`src/rtl/contador_param.sv`:
```
// Up/down counter with runtime inclusive limit, programmable step, wrap/saturate
// bound handling, registered terminal-count pulse and sticky overflow flag.
module contador_param #(
    parameter int WIDTH     = 12,
    parameter int STEP_W    = 4,
    parameter int RESET_VAL = 0
) (
    input  logic              clk,
    input  logic              RESET,
    input  logic              LOAD,
    input  logic              ENABLE,
    input  logic              UP,
    input  logic              SAT,
    input  logic [STEP_W-1:0] STEP,
    input  logic [WIDTH-1:0]  DLOAD,
    input  logic [WIDTH-1:0]  LIMIT,
    input  logic              CLR_OVF,
    output logic [WIDTH-1:0]  Y,
    output logic              TC,
    output logic              OVF
);

    localparam int XW = WIDTH + 1;
    typedef logic [XW-1:0] ext_t;

    localparam logic [WIDTH-1:0] RST_Y = WIDTH'(RESET_VAL);

    logic [WIDTH-1:0] y_q, y_d;
    logic             tc_q, tc_d;
    logic             ovf_q, ovf_d;

    ext_t y_ext, lim_ext, step_ext, sum_ext, diff_ext;
    logic bound_evt;

    // Extra top bit keeps the carry of Y+STEP visible, so a full-range
    // counter produces an event rather than silently truncating.
    always_comb begin
        y_ext    = ext_t'(y_q);
        lim_ext  = ext_t'(LIMIT);
        step_ext = ext_t'(STEP);
        sum_ext  = y_ext + step_ext;
        diff_ext = y_ext - step_ext;
    end

    always_comb begin
        y_d       = y_q;
        bound_evt = 1'b0;
        if (LOAD) begin
            y_d = (DLOAD > LIMIT) ? LIMIT : DLOAD;
        end else if (ENABLE && (STEP != '0)) begin
            if (UP) begin
                if (sum_ext <= lim_ext) begin
                    y_d = sum_ext[WIDTH-1:0];
                end else begin
                    bound_evt = 1'b1;
                    y_d       = SAT ? LIMIT : '0;
                end
            end else begin
                // A lowered LIMIT pulls an out-of-range count back into range.
                if (y_q > LIMIT) begin
                    bound_evt = 1'b1;
                    y_d       = LIMIT;
                end else if (y_ext >= step_ext) begin
                    y_d = diff_ext[WIDTH-1:0];
                end else begin
                    bound_evt = 1'b1;
                    y_d       = SAT ? '0 : LIMIT;
                end
            end
        end
    end

    always_comb begin
        tc_d  = bound_evt;
        ovf_d = ovf_q;
        if (CLR_OVF) ovf_d = 1'b0;
        if (bound_evt) ovf_d = 1'b1;
    end

    always_ff @(posedge clk or posedge RESET) begin
        if (RESET) begin
            y_q   <= RST_Y;
            tc_q  <= 1'b0;
            ovf_q <= 1'b0;
        end else begin
            y_q   <= y_d;
            tc_q  <= tc_d;
            ovf_q <= ovf_d;
        end
    end

    assign Y   = y_q;
    assign TC  = tc_q;
    assign OVF = ovf_q;

endmodule

```
`config.mk`:
```
export PLATFORM = asap7
export DESIGN_NAME = contador_param
export DESIGN_NICKNAME = d
export VERILOG_FILES = /design/src/rtl/contador_param.sv
export SDC_FILE = /design/constraint.sdc
export NUM_CORES = 1
export LEC_CHECK = 0
export BUFFER_PORTS_ARGS = -buffer_cell BUFx2_ASAP7_75t_R
export CAP_MARGIN = 10
export CORE_MARGIN = 2.5
export CORE_UTILIZATION = 45
export CORNER = TC
export DETAILED_ROUTE_END_ITERATION = 12
export GPL_ROUTABILITY_DRIVEN = 0
export PLACE_DENSITY_LB_ADDON = 0.05
export REMOVE_ABC_BUFFERS = 1
export SETUP_SLACK_MARGIN = 10.0
export SYNTH_ARGS = -nofsm -noshare
export SYNTH_HDL_FRONTEND = slang
export SYNTH_SLANG_ARGS = --single-unit
export TNS_END_PERCENT = 10
```
`constraint.sdc`:
```
# times in ps, capacitances in fF
create_clock -name clk -period 1370 [get_ports clk]
set_clock_uncertainty 10 [all_clocks]
set_input_delay 68.5 -clock clk [delete_from_list [all_inputs] [get_ports clk]]
set_output_delay 68.5 -clock clk [all_outputs]
set_load 2 [all_outputs]
```
==> summary.md, run 1 <==
| Metric | Value |
|---|---|
| Hold Vio Cnt, Final | 0 |
| Core Box Area | 98.2 um^2 |
| Synth Flop Type | DFFASRHQNx1 |
| Yosys warning count | 1 |
| Cell variety after synth | 49 |
| Vias in the first global route | 3,635 |
| MaxCap Viol Count | 0 |
| FMAX | 1710 MHz |
| Status | completed |
| Cells after Synth | 407 |
| Synth area leader | DFFASRHQNx1 |
| Syn_area_per_cell | 0.115 um^2 |
| CTS tree | done |
| M2 WL | 505 um |
| R2R cell count | 13 |
| Pin count of the biggest net entering global routing | 22 |
| Max transition margin | 56.8% |
| Final Critical Period | 583 ps |
| Post-place instance area | 50.3 um^2 |
| CTS H-tree depth | 1 |
| Top-level port count | 49 |
| WL M4 | 150 um |
| Postcts setup bufs | 0 |
| Area share of the leading cell type in the synthesized netlist | 11.4% |
| Crit. End Element | flip-flop |
| Power Dens Cells | 2490 mW/mm^2 |
| CTS Sinks | 14 |
| Post-cts gate resize count | 0 |
| Period utilization | 42.6% |
| LEAKAGE | 0.0354 uW |
| Maximum VDD drop | 0.000940 V |
| Async SR Flop Fraction | 100% |
| Final WS setup | 787 ps |
| Post-synth top cells | INVx1, AO21x1, AND2x2, AND3x1, XNOR2x2 |
| Detail Placement HPWL | 1110 um |
| Routed length per placed instance | 2.66 um |
| M3 WL | 675 um |
| CTS Root Buffer Type | BUFx2 |
| Clk Latency, worst-skew pair | 45 ps |
| Worst hold stages | 3 |
| CP required | 1386 ps |
| TNS Setup | 0 ps |
| Total track usage | 6.87% |
| Synthesis-to-layout area growth | 8.62% |
| Finished layout cell area | 50.7 um^2 |
| DRC | 0 |
| Top-count cell post-synth | INVx1 |
| Die X | 15.2 um |
| Critical path class | reg -> reg |
| Clk buf depth | 2 |
| Hold_buf cts | 0 |
| Place WS | 801 ps |
| Reg clk slew, reported paths | 29 ps |
| Post-synthesis cell area | 46.7 um^2 |
| Vias per cell | 8.02 |
| PortBufs | 48 |
| Diodes inserted | 0 |
| Critical Path AT | 600 ps |
| Tot Pwr | 126 uW |
| Synth Register Bits | 14 |
| Setup crit start kind | flip-flop |
| Die area | 231 um^2 |
| ANT nets after route | 0 |
| Vias | 4,137 |
| Seq/Total Area, Yosys | 11.4% |
| Nets | 484 |
| Starting DRT DRC Count | 125 |
| Fin. max-slew vios | 0 |
| TritonRoute pass-1 iters | 4 |
| First-pass GRT wire length | 2040 um |
| Largest cells by area after synthesis | DFFASRHQNx1, XNOR2x2, AO21x1 |
| HP Class | in -> reg |
| Worst-path fanout max | 13 |
| Die height | 15.2 um |
| Floorplan row count | 36 |
| CTS buffer count | 3 |
| Count of final setup violators | 0 |
| Final wirelength | 1380 um |
| Worst slew pin tran | 138 ps |
| Fraction of layout cells with a size suffix above 1 | 39.6% |
| RSZ-0062 raised after global routing | false |
| Total grt overflow | 0 |
| Initial core utilization | 47.6% |
report_power, final:
group	leakage [uW]	internal (uW)	switching [uW]
Combinational	0.0327	47.9	47.4
Sequential	0.00230	13.6	8.51
Clock	0.000443	4.69	4.23
Total	0.0354	66.3	60.1
per-stage QoR:
| stage | std cells | util (%) | hold WS [ps] |
|---|---|---|---|
| after floorplan | 392 | - | 63.9 |
| after global placement | 512 | 51.3 | 62.5 |
| after detailed placement | 512 | 51.3 | 62.9 |
| after CTS | 516 | 51.7 | 37.4 |
| after global routing | 516 | 51.7 | 36.5 |
| final | 516 | 51.7 | 38.9 |
placed cells by master, fill, tap and decap left out, types with 11 or more instances in the layout:
| cell type | instances |
|---|---|
| OA211x2 | 19 |
| NOR2x1 | 11 |
| AO21x1 | 39 |
| XNOR2x2 | 22 |
| OA21x2 | 11 |
| AND3x1 | 29 |
| INVx1 | 41 |
| AO221x1 | 15 |
| NAND2x1 | 20 |
| AND2x2 | 35 |
| TIEHIx1 | 14 |
| BUFx2 | 51 |
| DFFASRHQNx1 | 14 |
layout make-up:
type | count | area [um^2]
Timing Repair Buffer | 48 | 3.50
Multi-Input combinational cell | 319 | 36.7
Clock buffer | 4 | 0.394
Inverter | 45 | 2.16
Tap cell | 72 | 2.10
Tie cell | 14 | 0.612
Fill cell | 590 | 47.4
Sequential cell | 14 | 5.31
sequential cells by signal, indices dropped and copies added (netlist names):
signal and cells:
OVF 1, TC 1, Y 12
logic make-up (layout without fill, tap and decap cells):
kind of cell | after synthesis | after routing | synth area share [%]
other cells | 1 | 14 | 0.0937
buf+inv | 73 | 97 | 10.1
fa+ha+maj | 11 | 11 | 3.72
xor+xnor | 33 | 33 | 11.6
flops | 14 | 14 | 11.4
simple gates | 139 | 139 | 27.4
compound gates | 136 | 136 | 35.7
worst max-delay path, cell delays in order (launching register included):
cell         delay [ps]
DFFASRHQNx1          84
INVx2                19
AND2x2               27
FAx1                 40
INVx1                21
MAJx2                40
OA211x2              43
XNOR2x1              32
XNOR2x1              27
OR5x1                56
OR3x2                51
OAI21x1              36
AO211x2              50
AO222x2              25
routing by layer:
layer	share of wire, %	vias up	GRT usage (%)
M4	11	31	2.04
M2	37	2277	15.0
M5	3.1	0	1.41
M7	0	-	0
M3	49	303	14.5
M6	0	0	0
M1	-	1526	-
path summary, 6_finish.rpt:
check / start / end / slack, ps
worst max-delay path: Y[0] / Y[9] / 787
worst min-delay path: CLR_OVF / OVF / 39
worst max register to register: Y[0] / Y[9] / 787
worst min register to register: OVF / OVF / 62
max in group asynchronous: RESET / Y[2] / 1282
min in group asynchronous: RESET / Y[1] / 41
Note: power is estimated with default switching activity, not from simulation.
==> inputs of run 2 (changes only) <==
clock period = 530 ps   (was 1370 ps; I/O delays follow)
==> summary.md, run 2 (synthesized netlist as in run 1, its figures left out) <==
| Metric | Value |
|---|---|
| Vias in the first global route | 3,842 |
| TritonRoute pass-1 iters | 3 |
| Hold Vio Cnt, Final | 0 |
| Floorplan row count | 36 |
| Detail Placement HPWL | 1150 um |
| Routed length per placed instance | 2.65 um |
| Synthesis-to-layout area growth | 13.4% |
| LEAKAGE | 0.0384 uW |
| Fraction of layout cells with a size suffix above 1 | 42.9% |
| Reg clk slew, reported paths | 33 ps |
| Crit-path cells | INVx2 > AND2x2 > FAx1 > INVx1 > MAJx2 > OA21x2 > XNOR2x1 > XNOR2x1 > OR5x1 > NOR3x1 > OA21x2 > AND4x1 > OA31x2 |
| Clk Latency, worst-skew pair | 46 ps |
| Pin count of the biggest net entering global routing | 22 |
| Power Dens Cells | 6560 mW/mm^2 |
| CTS Sinks | 14 |
| Delay-heaviest family, CP | simple AND/OR/NAND/NOR gates |
| Total grt overflow | 0 |
| Crit-path max cell delay | 67 ps |
| Nets | 508 |
| CP bufs+invs | 2 |
| Die X | 15.2 um |
| Final wirelength | 1430 um |
| MaxCap Viol Count | 0 |
| FMAX | 1910 MHz |
| First-pass GRT wire length | 2150 um |
| Total track usage | 7.24% |
| Vias | 4,324 |
| Clk buf depth | 2 |
| DRC | 0 |
| Place WS | 1.51 ps |
| Most frequent cells in the layout | BUFx2, INVx1, AO21x1, AND2x2, AND3x1 |
| Pint | 186 uW |
| Sequential share of power | 13.6% |
| Sw Share | 46.4% |
| Non-Filler Instances | 540 |
| Commonest non-fill, non-tap cell in the layout | BUFx2 |
| Die height | 15.2 um |
| Gate power share | 79.4% |
| Final Critical Period | 524 ps |
| Dpl cells | 532 |
| Status | completed |
| Die area | 231 um^2 |
| Count of final setup violators | 0 |
| CTS Root Buffer Type | BUFx2 |
| Critical Path AT | 545 ps |
| Max reg flops | 12 |
| HP Class | in -> reg |
| Maximum VDD drop | 0.00176 V |
| Worst-path fanout max | 11 |
| Setup crit start kind | flip-flop |
| Max transition margin | 57.0% |
| Period utilization | 98.9% |
| RSZ-0062 raised after global routing | true |
| Vias per cell | 8.01 |
| CTS buffer count | 3 |
| Fin. max-slew vios | 0 |
| CTS H-tree depth | 1 |
| CP required | 551 ps |
| Power share of the clock group | 7.0% |
| Sw Pwr | 161 uW |
| Initial core utilization | 47.6% |
| CTS tree | done |
| ANT nets after route | 0 |
| Final WS setup | 5.71 ps |
| Starting DRT DRC Count | 106 |
| Core Box Area | 98.2 um^2 |
| Worst slew pin tran | 137 ps |
| Diodes inserted | 0 |
| Crit. End Element | flip-flop |
| Top-level port count | 49 |
| Critical-path top delay cell | DFFASRHQNx1 |
| PortBufs | 48 |
| Critical path class | reg -> reg |
## run 2: final timing paths
| path | endpoint | slack (ps) | from | cells after the start |
|---|---|---|---|---|
| worst min register to register | OVF | 61 | OVF | 2 |
| worst max-delay path | Y[1] | 6 | Y[0] | 13 |
| min in group asynchronous | TC | 14 | RESET | 3 |
| max in group asynchronous | Y[0] | 466 | RESET | 3 |
| worst max register to register | Y[1] | 6 | Y[0] | 13 |
| worst min-delay path | OVF | 6 | CLR_OVF | 4 |
## run 2: metal layers
metal / wire, um / share of wire, % / up-vias / global-route usage (%)
M1: - / - / 1577 / -
M2: 505 / 35 / 2383 / 15.0
M3: 717 / 50 / 329 / 15.4
M4: 150 / 10 / 35 / 2.45
M5: 59 / 4.1 / 0 / 1.92
M6: 0 / 0 / 0 / 0
M7: 0 / 0 / - / 0
## run 2: through the flow
step           area [um^2]  util (%)  total power (uW)  setup TNS [ps]  hold slack (ps)
2_1_floorplan         44.7         -               253           -5.60             21.9
3_3_place_gp          52.1      53.1               317               0             47.4
3_5_place_dp          52.1      53.1               318               0             47.7
4_1_cts               52.9      53.9               344               0             8.05
5_1_grt               52.9      53.9               359           -42.4             6.63
6_report              52.9      53.9               347               0             5.94
## run 2: worst min-delay path, stage by stage
cell	delay, ps
BUFx2	13
BUFx2	16
INVx1	5
AO21x2	22
## run 2: power groups by stage
stage / logic [uW] / clock network, uW / registers [uW]
floorplan: 200 / 0 / 53.2
global placement: 269 / 0 / 47.7
detailed placement: 271 / 0 / 47.5
CTS: 274 / 23.9 / 46.8
global route: 286 / 25.3 / 47.6
finish: 276 / 24.4 / 47.1
## run 2: layout make-up
type	count	area [um^2]
clock buffer	4	0.394
fill	587	45.2
inverter	45	2.17
multi-input combinational	321	37.0
sequential	14	5.31
tap	72	2.10
tie	14	0.612
timing repair buffer	70	5.39
## run 2: repair_timing
item | 4_1_cts | 5_1_grt
endpoints found under the setup margin | 7 | 13
gates resized for setup | 1 | 2
pin swaps | 1 | 9
endpoints found under the hold margin | 8 | 0
hold buffers | 2 | 0
setup buffers | 0 | 0
gates cloned | 2 | 0
